[config.mk]
export PLATFORM = ihp-sg13g2
export DESIGN_NAME = shift_seq_ctrl
export DESIGN_NICKNAME = d
export VERILOG_FILES = /design/src/rtl/shift_seq_pkg.sv /design/src/rtl/shift_seq_dp.sv /design/src/rtl/shift_seq_ctrl.sv
export SDC_FILE = /design/constraint.sdc
export NUM_CORES = 1
export LEC_CHECK = 0
export BUFFER_PORTS_ARGS = -buffer_cell sg13g2_buf_2
export CAP_MARGIN = 20
export CORE_MARGIN = 20
export CORE_UTILIZATION = 45
export CTS_CLUSTER_DIAMETER = 150
export CTS_CLUSTER_SIZE = 7
export DETAILED_ROUTE_END_ITERATION = 12
export GPL_ROUTABILITY_DRIVEN = 0
export HOLD_SLACK_MARGIN = 0.06
export PLACE_DENSITY = 0.72
export SLEW_MARGIN = 30
export SYNTH_ARGS = -nofsm -noshare
export SYNTH_HDL_FRONTEND = slang
export SYNTH_SLANG_ARGS = --single-unit
[constraint.sdc]
create_clock -name clk -period 0.92 [get_ports clk]
set_input_delay 0.092 -clock clk [delete_from_list [all_inputs] [get_ports clk]]
set_output_delay 0.092 -clock clk [all_outputs]
set_load 0.01 [all_outputs]
[src/rtl/shift_seq_pkg.sv]
// Shared types and constants for the shift sequencer and its datapath.
package shift_seq_pkg;

    localparam int unsigned DEF_WIDTH = 8;
    localparam int unsigned DEF_CNT_W = 4;

    localparam logic DIR_LEFT  = 1'b0;
    localparam logic DIR_RIGHT = 1'b1;

    typedef enum logic [1:0] {
        S_IDLE  = 2'b00,
        S_SHIFT = 2'b01,
        S_DONE  = 2'b10
    } state_t;

endpackage

[src/rtl/shift_seq_dp.sv]
// Parallel-load / bidirectional shift register. Load has priority over shift;
// with neither asserted the register holds.
module shift_seq_dp
    import shift_seq_pkg::*;
#(
    parameter int unsigned WIDTH = DEF_WIDTH
) (
    input  logic             clk,
    input  logic             reset,
    input  logic             load,
    input  logic             shift,
    input  logic             dir,
    input  logic [WIDTH-1:0] data,
    input  logic             si,
    output logic [WIDTH-1:0] q,
    output logic             so
);

    always_ff @(posedge clk or negedge reset) begin
        if (!reset) begin
            q  <= '0;
            so <= 1'b0;
        end else if (load) begin
            q  <= data;
            so <= 1'b0;
        end else if (shift) begin
            if (dir == DIR_RIGHT) begin
                q  <= {si, q[WIDTH-1:1]};
                so <= q[0];
            end else begin
                q  <= {q[WIDTH-2:0], si};
                so <= q[WIDTH-1];
            end
        end
    end

endmodule

[src/rtl/shift_seq_ctrl.sv]
// Job sequencer: accepts a load/shift job, runs the shift count down on the
// datapath and holds the result under a done/ack handshake.
module shift_seq_ctrl
    import shift_seq_pkg::*;
#(
    parameter int unsigned WIDTH = DEF_WIDTH,
    parameter int unsigned CNT_W = DEF_CNT_W
) (
    input  logic             clk,
    input  logic             reset,
    input  logic             start,
    input  logic [WIDTH-1:0] data_in,
    input  logic             dir,
    input  logic [CNT_W-1:0] shamt,
    input  logic             si,
    input  logic             ack,
    input  logic             abort,
    output logic             busy,
    output logic             done,
    output logic [WIDTH-1:0] q,
    output logic             so
);

    state_t           state;
    logic [CNT_W-1:0] cnt;
    logic             dir_r;
    logic             load;
    logic             shift;

    // Datapath strobes decoded from the current state so that q/so update
    // on the same edge as the state transition.
    always_comb begin
        load  = (state == S_IDLE)  && start && !abort;
        shift = (state == S_SHIFT) && !abort;
    end

    always_ff @(posedge clk or negedge reset) begin
        if (!reset) begin
            state <= S_IDLE;
            cnt   <= '0;
            dir_r <= DIR_LEFT;
            busy  <= 1'b0;
            done  <= 1'b0;
        end else if (abort) begin
            state <= S_IDLE;
            busy  <= 1'b0;
            done  <= 1'b0;
        end else begin
            case (state)
                S_IDLE: begin
                    if (start) begin
                        cnt   <= shamt;
                        dir_r <= dir;
                        busy  <= 1'b1;
                        if (shamt != '0) begin
                            state <= S_SHIFT;
                        end else begin
                            state <= S_DONE;
                            done  <= 1'b1;
                        end
                    end
                end
                S_SHIFT: begin
                    cnt <= cnt - CNT_W'(1);
                    if (cnt == CNT_W'(1)) begin
                        state <= S_DONE;
                        done  <= 1'b1;
                    end
                end
                S_DONE: begin
                    if (ack) begin
                        state <= S_IDLE;
                        busy  <= 1'b0;
                        done  <= 1'b0;
                    end
                end
                default: begin
                    state <= S_IDLE;
                    busy  <= 1'b0;
                    done  <= 1'b0;
                end
            endcase
        end
    end

    shift_seq_dp #(
        .WIDTH(WIDTH)
    ) u_dp (
        .clk   (clk),
        .reset (reset),
        .load  (load),
        .shift (shift),
        .dir   (dir_r),
        .data  (data_in),
        .si    (si),
        .q     (q),
        .so    (so)
    );

endmodule

======== Word level (Yosys, flattened, before mapping) ========
Cells that the tools add are included.
word-level totals
  word-level logic and storage cells ...... 54
  input port bits ......................... 19
  flip-flop bits (word level) ............. 18
cells by class
  bitwise gates (word level) .............. 1
  reductions and logical operators ........ 13
  equal/unequal tests ..................... 9
  mux-type cells .......................... 23
  add/sub/neg operators ................... 1
operators by type and width
  kind                 count
  $mux 8               3
  $reduce_and 3->1     4
  $mux 1               10
  $mux 2               5
  $ne 3x3->1 const B   3
  $pmux 4 s2           1
  $pmux 1 s3           2
  $pmux 2 s3           1
  $eq 4x1->1 const B   1
  $mux 4               1
  $ne 2x2->1 const B   2
  $reduce_and 4->1     1
  $reduce_bool 2->1    2
  $reduce_bool 4->1    1
  $sub 4x1->4 const B  1
  $logic_and 1x1->1    3
  $ne 3x2->1 const B   1
  $eq 2x1->1 const B   1
  $eq 2x2->1 const B   1
  $logic_not 2->1      1
  $logic_not 1->1      1
  $not 1->1            1

======== Longest topological paths before layout ========
Gate-level depths: netlist (run 1).
  depth after elaboration ................. 5
  depth in mapped cells ................... 6
  mapped depth without buffers ............ 4

======== Cells and area by module ========
Synthesis (run 1) repeated with hierarchy kept, for this count alone.
unflattened totals
  cells, all modules ...................... 118
  area, all modules ....................... 1992.1 µm²
by module, submodules not included
  module          instances  cells each  area each (µm²)  seq. area each (µm²)
  shift_seq_dp    1          59          1036.0           440.9
  shift_seq_ctrl  1          59          956.1            440.9

======== Worst setup path before layout (run 1) ========
No wires, ideal clock.
  path type ............................... flip-flop to flip-flop
  start point ............................. register state[0]
  end point ............................... register cnt[2]
  setup time .............................. 0.138 ns
  buffers on the path ..................... 1
  data required time ...................... 0.782 ns
  slack ................................... 0.146 ns
  arrival time ............................ 0.636 ns
  cell stages (with the launch flop) ...... 5
  cell sequence ........................... dfrbpq_1 > or2_2 > and2_1 > buf_4 > a221oi_1
between the ends
  longest elaborated chain between the ends .. 3
  elaborated cells between the ends (all ways) .. 6
  classes of those cells .................. eq/ne (2); mux (1); reduce/logical (3)
ends and longest elaborated chain
  what                                                                     line                  RTL
  start, declared                                                          shift_seq_ctrl.sv:24  state_t state;
  start signal, assigned                                                   shift_seq_ctrl.sv:39  state <= S_IDLE;
  start signal, assigned                                                   shift_seq_ctrl.sv:45  state <= S_IDLE;
  start signal, assigned                                                   shift_seq_ctrl.sv:56  state <= S_SHIFT;
  $eq 2x1->1 / $logic_not 2->1 (equally long branches)                     shift_seq_ctrl.sv:49  case (state)
  $reduce_bool 2->1 (no source line) / $ne 2x2->1 (equally long branches)  n/a
  $reduce_and 3->1 (no source line)                                        n/a
  end signal, assigned                                                     shift_seq_ctrl.sv:52  cnt <= shamt;
  end signal, assigned                                                     shift_seq_ctrl.sv:64  cnt <= cnt - CNT_W'(1);
  end, declared                                                            shift_seq_ctrl.sv:25  logic [CNT_W-1:0] cnt;
Several ways; a longest one is shown, not always the timed one.
A chain may end at the register's enable or synchronous reset.

======== Final worst setup path (run 1) ========
  start point ............................. register state[1]
  end point ............................... register u_dp.q[6]
between the ends
  longest elaborated chain between the ends .. 4
  elaborated cells between the ends (all ways) .. 7
  classes of those cells .................. eq/ne (1); mux (1); reduce/logical (5)
ends and longest elaborated chain
  what                                                line                  RTL
  $logic_not 2->1                                     shift_seq_ctrl.sv:33  load = (state == S_IDLE) && start && !abort;
  $logic_and 1x1->1 (2 in series)                     shift_seq_ctrl.sv:33
  $mux 8 / $reduce_bool 2->1 (equally long branches)  n/a
  end signal, assigned                                shift_seq_dp.sv:24    q <= data;
  end signal, assigned                                shift_seq_dp.sv:28    q <= {si, q[WIDTH-1:1]};
  end signal, assigned                                shift_seq_dp.sv:31    q <= {q[WIDTH-2:0], si};
  end, declared                                       shift_seq_dp.sv:15    output logic [WIDTH-1:0] q,
Several ways; a longest one is shown, not always the timed one.

==> out/results.txt, run 1 <==
Area contributors post-synth - dfrbpq_1 45%, o21ai_1 11%, a221oi_1 6.6%, nand3b_1 5.1%, nor2_1 4.4%
Total GRT Usage - 5.34%
RR Startpoint - state[1]$_DFFE_PN0P_
Post-Route WL - 4100 um
crit path DAT - 0.92 ns
mean post-synth cell area - 15.2 um^2
internal power - 1.65 mW
diode count - 0
Congestion Overflow GR - 0
Setup crit end - u_dp.q[6]$_DFFE_PN0P_
Overall Power - 2.22 mW
hpwl dp - 3200 um
htree depth - 2
Max Buffers Root-to-Sink - 2
# DRC - 0
PortBufs - 29
Reg power frac - 62.6%
Area Overhead vs Synth - 21.3%
Synth Net Count - 149
worst slew pin tran - 0.227 ns
CP max-delay cell - dfrbpq_2
Final ANT Viol Nets - 0
max-cap violations - 0
CTS root buf - buf_2
max-fanout violation count - 0
Lkg Pwr - 108 nW
initial antenna violation count - 0
clock latency on the worst-skew pair - 0.20 ns
CTS tree - done
post-route cell area - 2400 um^2
proportion of power drawn by the clock network - 13.6%
Layout Nets - 198
Tap Count - 0
detailed-route via count - 1082
# fillers - 235
worst-path cell chain - nor2_2, buf_4, buf_1, nor2_1, a221oi_1
worst-case reg-to-reg path depth - 5
Yosys cell types - 23
CP max stage delay - 0.22 ns
Setup violations, final - 0
min Tclk post-route - 0.874 ns
VDD IR max - 8.99 mV
initial core utilization - 49.7%
# IOs - 30
number of buffers created by CTS - 5
switch share - 25.6%
Synth top area share - 44.6%
cell area after synthesis - 1980 um^2
share of cells above drive strength 1 - 25.1%
crit path launch type - register
power per standard cell area - 924 nW/um^2
Yosys warnings - 1
Row Count - 16
final worst path period share - 95.0%
r2r setup slk - 0.05 ns
Req. time, crit path - 0.97 ns
Worst Setup SP - state[1]$_DFFE_PN0P_
NetSw - 0.568 mW
clock sink count - 18
largest net degree at the start of global routing - 9
outcome - completed
Post-Syn Instances - 130
flops & latches, synth - 18
wire length per cell - 22.9 um
final worst slack - 0.0457 ns
WS Path Type - reg2reg
Comb pwr share - 23.8%
Core Box Area - 3980 um^2
CP Capture Type - register
Slew HR - 91.0%
CP max FO - 8
Area after DPL - 2300 um^2
global-route wire length before repair - 6450 um
fmax - 1.14 GHz
Initial DRC Count - 66
final hold violations - 0
worst hold path type - in2async
Die Area - 11300 um^2
Clock transition at path regs - 0.06 ns
Final Slew Violations - 0
vias in the first global route - 1041
die width - 106 um
skew final - 0.0144 ns
Place WS - 0.0246 ns
DR pass1 iterations - 4
sequential element share of the synthesized area - 44.6%
RSZ-0062 raised after global routing - yes
cell taking the most area after synthesis - dfrbpq_1
DIE HEIGHT - 106 um
reg-to-reg endpoint - u_dp.q[6]$_DFFE_PN0P_
via/cell ratio - 6.04
-- layout make-up --
class / count / area, um^2 / share of cell area, %
multi-input combinational: 97 / 967 / 40.3
clock buffer: 5 / 45.4 / 1.89
timing repair buffer: 51 / 459 / 19.1
inverter: 6 / 32.7 / 1.36
clock inverter: 2 / 10.9 / 0.454
sequential: 18 / 884 / 36.8
-- cell families (layout without fill, tap and decap cells) --
family / after synthesis / after routing / synth area share [%]
AND/OR/NAND/NOR: 51 / 51 / 23.9
flip-flops: 18 / 18 / 44.6
multiplexers: 2 / 2 / 1.83
buffers and inverters: 15 / 64 / 6.79
AO/OA/AOI/OAI: 44 / 44 / 22.9
-- registers in the layout, indices dropped and copies added (netlist names) --
name / cells
done: 1
u_dp.so: 1
u_dp.q: 8
cnt: 4
state: 2
busy: 1
dir_r: 1
-- layout by cell type (no fill, tap or decap), types with 2 or more instances in the layout --
master | Yosys | layout
buf_2 | 7 | 37
o21ai_1 | 25 | 25
dfrbpq_1 | 18 | 17
buf_1 | 0 | 15
nor2_1 | 12 | 12
nand2b_1 | 9 | 9
a221oi_1 | 9 | 9
nand3b_1 | 8 | 8
inv_1 | 6 | 8
a21oi_1 | 7 | 7
and2_1 | 5 | 4
nand2_1 | 4 | 4
a22oi_1 | 3 | 3
nand3_1 | 3 | 3
buf_4 | 1 | 3
nor2b_1 | 3 | 2
mux2_1 | 2 | 2
nor4_1 | 2 | 2
-- power by group through the flow --
stage	registers (mW)	logic (mW)	clock network, mW
global placement	1.40	0.511	0
finish	1.39	0.526	0.302
detailed placement	1.41	0.518	0
CTS	1.39	0.523	0.302
global route	1.41	0.595	0.329
floorplan	1.40	0.304	0
-- worst max-delay path, delay by kind of cell (launching register included) --
kind	cells	cell delay, ns
compound gates	1	0.08
buf+inv	2	0.25
flops	1	0.22
simple gates	2	0.18
-- metrics by stage --
stage / util (%) / hold slack (ns) / cells / setup TNS (ns)
floorplan: - / 0.145 / 130 / 0
global placement: 57.7 / 0.241 / 170 / 0
detailed placement: 57.7 / 0.239 / 170 / 0
CTS: 59.5 / 0.0865 / 178 / 0
global route: 60.3 / 0.0744 / 179 / -0.0201
finish: 60.3 / 0.0831 / 179 / 0
-- routing by layer --
metal | wire length, um | up-vias | global-route usage (%)
Metal1 | - | 577 | -
Metal2 | 2140 | 482 | 13.4
Metal3 | 1840 | 23 | 8.53
Metal4 | 124 | 0 | 0
Metal5 | 0 | - | 0
-- synthesized netlist by cell type --
library cell   n
buf_8          1
a22oi_1        3
nor2_2         1
nand2b_1       9
nand3_1        3
buf_4          1
buf_2          7
nand4_1        1
mux2_1         2
or2_2          1
nand3b_1       8
o21ai_1       25
dfrbpq_1      18
nor2_1        12
or2_1          1
nor2b_1        3
nand2_1        4
inv_1          6
a221oi_1       9
nor3_1         1
a21oi_1        7
nor4_1         2
and2_1         5
-- how the worst min path moves through the flow --
stage / from / to / slack (ns)
CTS: reset / done$_DFFE_PN0P_ / 0.09
floorplan: abort / busy$_DFFE_PN0P_ / 0.14
global route: reset / done$_DFFE_PN0P_ / 0.07
finish: reset / done$_DFFE_PN0P_ / 0.08
detailed placement: abort / busy$_DFFE_PN0P_ / 0.24
global placement: abort / busy$_DFFE_PN0P_ / 0.24
-- repair_timing --
item | in CTS | in global routing
setup buffers | 0 | 1
hold buffers | 1 | 0
gates resized for setup | 0 | 6
setup endpoints to repair | 0 | 10
endpoints found under the hold margin | 1 | 0
(Power assumes the default switching activity.)
==> run 2, diff against run 1 <==
BUFFER_PORTS_ARGS = default   (was -buffer_cell sg13g2_buf_2)
CORE_AREA = 20 20 83 86   (was default)
CORE_MARGIN = default   (was 20)
CORE_UTILIZATION = default   (was 45)
DIE_AREA = 0 0 103 106   (was default)
DONT_BUFFER_PORTS = 1   (was default)
PLACE_DENSITY = 0.71   (was 0.72)
==> run 2 against run 1 <==
Against the previous run:
- wire length decreased by 0.17%
- worst setup slack gained 0.022 ns
- critical path type unchanged
- via count decreased by 4.8%
- sequential power hardly changed
- worst hold slack lost 0.021 ns
- combinational power is 21% lower
==> out/results.txt, run 2 (synthesis results as in run 1) <==
r2r setup slk - 0.07 ns (+0.02 ns)
Initial DRC Count - 103 (+56%)
Overall Power - 2.14 mW (-3.6%)
PortBufs - 0 (-100%)
DIE HEIGHT - 106 um (-0.28%)
CP max FO - 7 (-1)
Max Buffers Root-to-Sink - 2 (unchanged)
detailed-route via count - 1030 (-4.8%)
Setup violations, final - 0 (unchanged)
Area after DPL - 1980 um^2 (-14%)
diode count - 0 (unchanged)
worst slew pin tran - 0.243 ns (+0.0157 ns)
hpwl dp - 3000 um (-6.3%)
die width - 103 um (-3.1%)
max-cap violations - 0 (unchanged)
Lkg Pwr - 106 nW (-1.9%)
crit path launch type - register
initial antenna violation count - 0 (unchanged)
# IOs - 30 (unchanged)
# DRC - 0 (unchanged)
Congestion Overflow GR - 0 (unchanged)
Setup crit end - u_dp.q[2]$_DFFE_PN0P_
worst-case reg-to-reg path depth - 5 (unchanged)
skew final - 0.00828 ns (-0.00607 ns)
Row Count - 16 (unchanged)
CP Capture Type - register
number of buffers created by CTS - 5 (unchanged)
Core Box Area - 3770 um^2 (-5.1%)
Post-Route WL - 4090 um (-0.17%)
commonest non-fill, non-tap cell in the layout - o21ai_1
wire length per cell - 26.6 um (+16%)
largest register by flop count - u_dp.q
Layout Nets - 173 (-13%)
CTS root buf - buf_2
clock sink count - 18 (unchanged)
post-route cell area - 2240 um^2 (-6.4%)
max-fanout violation count - 0 (unchanged)
commonest non-fill, non-tap cells in the layout - 25 x o21ai_1, 17 x dfrbpq_1, 14 x buf_1
largest net degree at the start of global routing - 20 (+11)
clock latency on the worst-skew pair - 0.20 ns (about the same)
worst hold path type - in2reg
via/cell ratio - 6.69 (+11%)
WS Path Type - reg2reg
CTS tree - done
final core occ - 59.5% (-0.84 points)
RSZ-0062 raised after global routing - no
DR pass1 iterations - 4 (unchanged)
reg-to-reg endpoint - u_dp.q[2]$_DFFE_PN0P_
Slew HR - 90.3% (-0.63 points)
Area Overhead vs Synth - 13.5%
max FFs per register - 8 (unchanged)
vias in the first global route - 995 (-4.4%)
Die Area - 10900 um^2 (-3.4%)
Final Slew Violations - 0 (unchanged)
share of cells above drive strength 1 - 9.74% (-15 points)
min Tclk post-route - 0.852 ns (-0.0224 ns)
Tap Count - 0 (unchanged)
global-route wire length before repair - 6480 um (+0.45%)
Final ANT Viol Nets - 0 (unchanged)
VDD IR max - 6.37 mV (-29%)
crit path DAT - 0.91 ns (about the same)
htree depth - 2 (unchanged)
outcome - completed
Largest regs - u_dp.q: 8 flops, cnt: 4 flops, state: 2 flops
initial core utilization - 52.4% (+2.7 points)
Worst Setup SP - state[1]$_DFFE_PN0P_
final hold violations - 0 (unchanged)
RR Startpoint - state[1]$_DFFE_PN0P_
Req. time, crit path - 0.98 ns (about the same)
Total GRT Usage - 5.47% (+0.13 points)
Clock transition at path regs - 0.06 ns (about the same)
power per standard cell area - 952 nW/um^2 (+3.1%)
fmax - 1.17 GHz (+2.6%)
final worst path period share - 92.6% (-2.4 points)
run 2: cell count changes in the layout (fill, tap and decap cells not counted):
cell / previous run / this run
buf_2: 37 / 7
buf_4: 3 / 0
buf_8: 0 / 3
buf_1: 15 / 14
dlygate4sd3_1: 1 / 7
run 2: critical path: stages (launching register included):
cell and delay (ns):
dfrbpq_2 0.21, nor2_2 0.07, buf_8 0.09, and2_1 0.11, buf_1 0.14, a221oi_1 0.10
run 2: area by class of cell:
class                   instances  area (um^2)
fillers                       211         1530
inverters                       6         32.7
repair buffers                 26          305
multi-input cells              97          967
clock buffers                   5         45.4
clock inverters                 2         10.9
flip-flops and latches         18          884
run 2: timing repair:
action / 4_1_cts / 5_1_grt
hold buffers: 5 / 2
endpoints found under the hold margin: 23 / 2
pin swaps: 0 / 1
cloned: 0 / 0
endpoints found under the setup margin: 1 / 12
setup buffers: 0 / 2
gates resized for setup: 0 / 9
run 2: how the worst min path moves through the flow:
stage	startpoint	endpoint	cells after the start
after floorplan	abort	busy$_DFFE_PN0P_	1
after global placement	abort	busy$_DFFE_PN0P_	1
after detailed placement	abort	busy$_DFFE_PN0P_	1
after CTS	shamt[2]	cnt[2]$_DFFE_PN0P_	2
after global routing	start	u_dp.q[1]$_DFFE_PN0P_	2
final	start	u_dp.q[1]$_DFFE_PN0P_	2
run 2: metal layers:
layer   up-vias  wire (um)  GRT usage [%]
Metal4        2        102         0.0460
Metal3       24       1790           7.67
Metal2      471       2190           15.4
Metal5        -          4              0
Metal1      533          -              -
run 2: metrics by stage:
step	hold WS (ns)	TNS, ns	setup slack [ns]	instances
2_1_floorplan	0.145	0	0.146	130
3_3_place_gp	0.146	0	0.0540	135
3_5_place_dp	0.152	0	0.0187	135
4_1_cts	0.0395	-0.00231	-0.00231	147
5_1_grt	0.0627	0	0.00603	154
6_report	0.0621	0	0.0681	154
run 2: where the power goes:
| group | switching, mW | internal [mW] |
|---|---|---|
| sequential | 0.156 | 1.27 |
| clock | 0.184 | 0.115 |
| combinational | 0.203 | 0.213 |
| total | 0.543 | 1.59 |
==> run 3, diff against run 2 <==
ABC_AREA = 1   (was default)
MAX_ROUTING_LAYER = Metal4   (was default)
PLACE_DENSITY = 0.66   (was 0.71)
==> run 3 against run 2 <==
Against the previous run:
- worst setup slack got worse by 0.025 ns
- wire length decreased by 9.3%
- via count shrank 9.0%
- synthesized area shrank 9.4%
- clock power is essentially flat
- highest routed layer is now Metal4
- critical path depth up 1
- global-route usage up 1.4 points
- clock skew up 0.0019 ns
- clock-buffer cell count did not move
- sequential power increased by 27%
- design area decreased by 4.3%
- combinational power up 140%
==> out/results.txt, run 3 <==
outcome - completed
Lkg Pwr - 113 nW (+6.0%)
DIE HEIGHT - 106 um (unchanged)
final worst path period share - 95.3% (+2.7 points)
via/cell ratio - 5.89 (-12%)
diode count - 0 (unchanged)
crit path DAT - 0.94 ns (+0.03 ns)
cell taking the most area after synthesis - dfrbpq_1
commonest register cell after synthesis - dfrbpq_1
Worst Setup SP - state[1]$_DFFE_PN0P_
CP max-delay cell - dfrbpq_2
Core Box Area - 3770 um^2 (unchanged)
Slew HR - 90.6% (+0.32 points)
Max Buffers Root-to-Sink - 2 (unchanged)
hpwl dp - 2800 um (-6.6%)
CP bufs+invs - 1 (-1)
Final Slew Violations - 0 (unchanged)
most frequent cell on the critical path - nor2_2
Die Area - 10900 um^2 (unchanged)
WS Path Type - reg2reg
Setup crit end - u_dp.q[6]$_DFFE_PN0P_
wire length per cell - 23.4 um (-12%)
Top delay family on crit path - simple AND/OR/NAND/NOR gates
mean post-synth cell area - 14.1 um^2 (-7.3%)
Post-Syn Instances - 127 (-2.3%)
r2r setup slk - 0.04 ns (-0.03 ns)
crit path launch type - register
Largest regs - u_dp.q: 8 flops, cnt: 4 flops, state: 2 flops
Req. time, crit path - 0.98 ns (about the same)
cell area after synthesis - 1790 um^2 (-9.4%)
htree depth - 2 (unchanged)
Congestion Overflow GR - 0 (unchanged)
vias in the first global route - 929 (-6.6%)
CP max FO - 5 (-2)
CTS tree - done
# DRC - 0 (unchanged)
CP Capture Type - register
fmax - 1.14 GHz (-2.9%)
setup TNS - 0 ns (unchanged)
min Tclk post-route - 0.877 ns (+0.0252 ns)
CTS root buf - buf_2
largest register by flop count - u_dp.q
CP Depth - 6 (+1)
global-route wire length before repair - 5700 um (-12%)
Setup violations, final - 0 (unchanged)
Area after DPL - 1830 um^2 (-7.6%)
worst-path cell chain - nor2_2, nand2_2, nor2_2, buf_1, a22oi_1, o21ai_1
Initial DRC Count - 93 (-9.7%)
die width - 103 um (unchanged)
DR pass1 iterations - 4 (unchanged)
Layout Nets - 178 (+2.9%)
Synth top cells by count - 21 x nand2_1, 21 x o21ai_1, 18 x dfrbpq_1
Overall Power - 3.09 mW (+45%)
worst hold path type - in2reg
power per standard cell area - 1440 nW/um^2 (+51%)
RR Startpoint - state[1]$_DFFE_PN0P_
max-fanout violation count - 0 (unchanged)
clock latency on the worst-skew pair - 0.20 ns (about the same)
Synth top area share - 49.2% (+4.7 points)
initial core utilization - 47.5% (-5.0 points)
Area contributors post-synth - dfrbpq_1 49%, o21ai_1 11%, nand2_1 8.5%, nor2_1 5.7%, a22oi_1 4.8%
Post-Route WL - 3710 um (-9.3%)
RSZ-0062 raised after global routing - yes
Yosys cell types - 18 (-22%)
Yosys warnings - 1 (unchanged)
commonest non-fill, non-tap cells in the layout - 21 x nand2_1, 21 x o21ai_1, 17 x dfrbpq_1
sequential element share of the synthesized area - 49.2% (+4.7 points)
max FFs per register - 8 (unchanged)
detailed-route via count - 937 (-9.0%)
clock sink count - 18 (unchanged)
Total GRT Usage - 6.86% (+1.4 points)
share of cells above drive strength 1 - 13.8% (+4.1 points)
VDD IR max - 13.3 mV (+110%)
reg-to-reg endpoint - u_dp.q[6]$_DFFE_PN0P_
# IOs - 30 (unchanged)
largest net degree at the start of global routing - 19 (-5.0%)
initial antenna violation count - 0 (unchanged)
number of buffers created by CTS - 5 (unchanged)
worst-case reg-to-reg path depth - 6 (+1)
final core occ - 56.9% (-2.5 points)
Row Count - 16 (unchanged)
CP max stage delay - 0.21 ns (about the same)
max-cap violations - 0 (unchanged)
Final ANT Viol Nets - 0 (unchanged)
Area Overhead vs Synth - 20.0%
Synth Net Count - 146 (-2.0%)
flops & latches, synth - 18 (unchanged)
final hold violations - 0 (unchanged)
PortBufs - 0 (unchanged)
post-route cell area - 2150 um^2 (-4.3%)
skew final - 0.0101 ns (+0.00186 ns)
worst slew pin tran - 0.235 ns (-0.00798 ns)
Tap Count - 0 (unchanged)
Clock transition at path regs - 0.06 ns (about the same)
-- run 3: cells by family after synthesis --
| kind of cell | count (synthesis) | share of synthesized area [%] |
|---|---|---|
| DFF | 18 | 49.2 |
| buffers and inverters | 22 | 8.31 |
| and+or+nand+nor | 51 | 22.9 |
| AOI/OAI and AO/OA | 35 | 18.5 |
| muxes | 1 | 1.01 |
-- run 3: final cells by class --
| type | count | area [um^2] |
|---|---|---|
| multi-input cells | 87 | 764 |
| clock buffers | 5 | 45.4 |
| clock inverters | 2 | 10.9 |
| fillers | 217 | 1630 |
| repair buffers | 29 | 336 |
| flip-flops and latches | 18 | 884 |
| inverters | 18 | 109 |
-- run 3: where the power goes --
| group | total [mW] | internal [mW] | switching, mW |
|---|---|---|---|
| combinational | 0.984 | 0.422 | 0.562 |
| clock | 0.295 | 0.115 | 0.180 |
| sequential | 1.81 | 1.56 | 0.250 |
-- run 3: routing by layer --
metal / track usage [%] / wire (um)
Metal2: 13.4 / 2070
Metal3: 7.08 / 1560
Metal4: 0 / 83
Metal5: - / 0
-- run 3: worst register-to-register path: stages (launching register included) --
cell and delay [ns]:
dfrbpq_2 0.21, nor2_2 0.09, nand2_2 0.08, nor2_2 0.09, buf_1 0.15, a22oi_1 0.08, o21ai_1 0.05
-- run 3: repair_timing --
item                                    4_1_cts  5_1_grt
resized for setup                             2        4
pin swaps                                     1        4
hold buffers                                 10        2
setup buffers                                 0        5
endpoints found under the setup margin        3       16
endpoints found under the hold margin        29        1
-- run 3: through the flow --
stage | setup slack (ns) | hold WS [ns] | instances
global route | -0.0236 | 0.0670 | 159
global placement | 0.0605 | 0.200 | 133
CTS | 0.00817 | 0.0508 | 150
finish | 0.0429 | 0.0690 | 159
detailed placement | 0.0226 | 0.200 | 133
floorplan | 0.139 | 0.189 | 127
-- run 3: worst min path at each step --
stage	startpoint	slack (ns)	end	cells past startpoint
2_1_floorplan	reset	0.19	busy$_DFFE_PN0P_	0
3_3_place_gp	reset	0.20	u_dp.q[6]$_DFFE_PN0P_	0
3_5_place_dp	reset	0.20	u_dp.q[6]$_DFFE_PN0P_	0
4_1_cts	abort	0.05	state[1]$_DFFE_PN0P_	3
5_1_grt	abort	0.07	done$_DFFE_PN0P_	3
6_report	abort	0.07	done$_DFFE_PN0P_	3
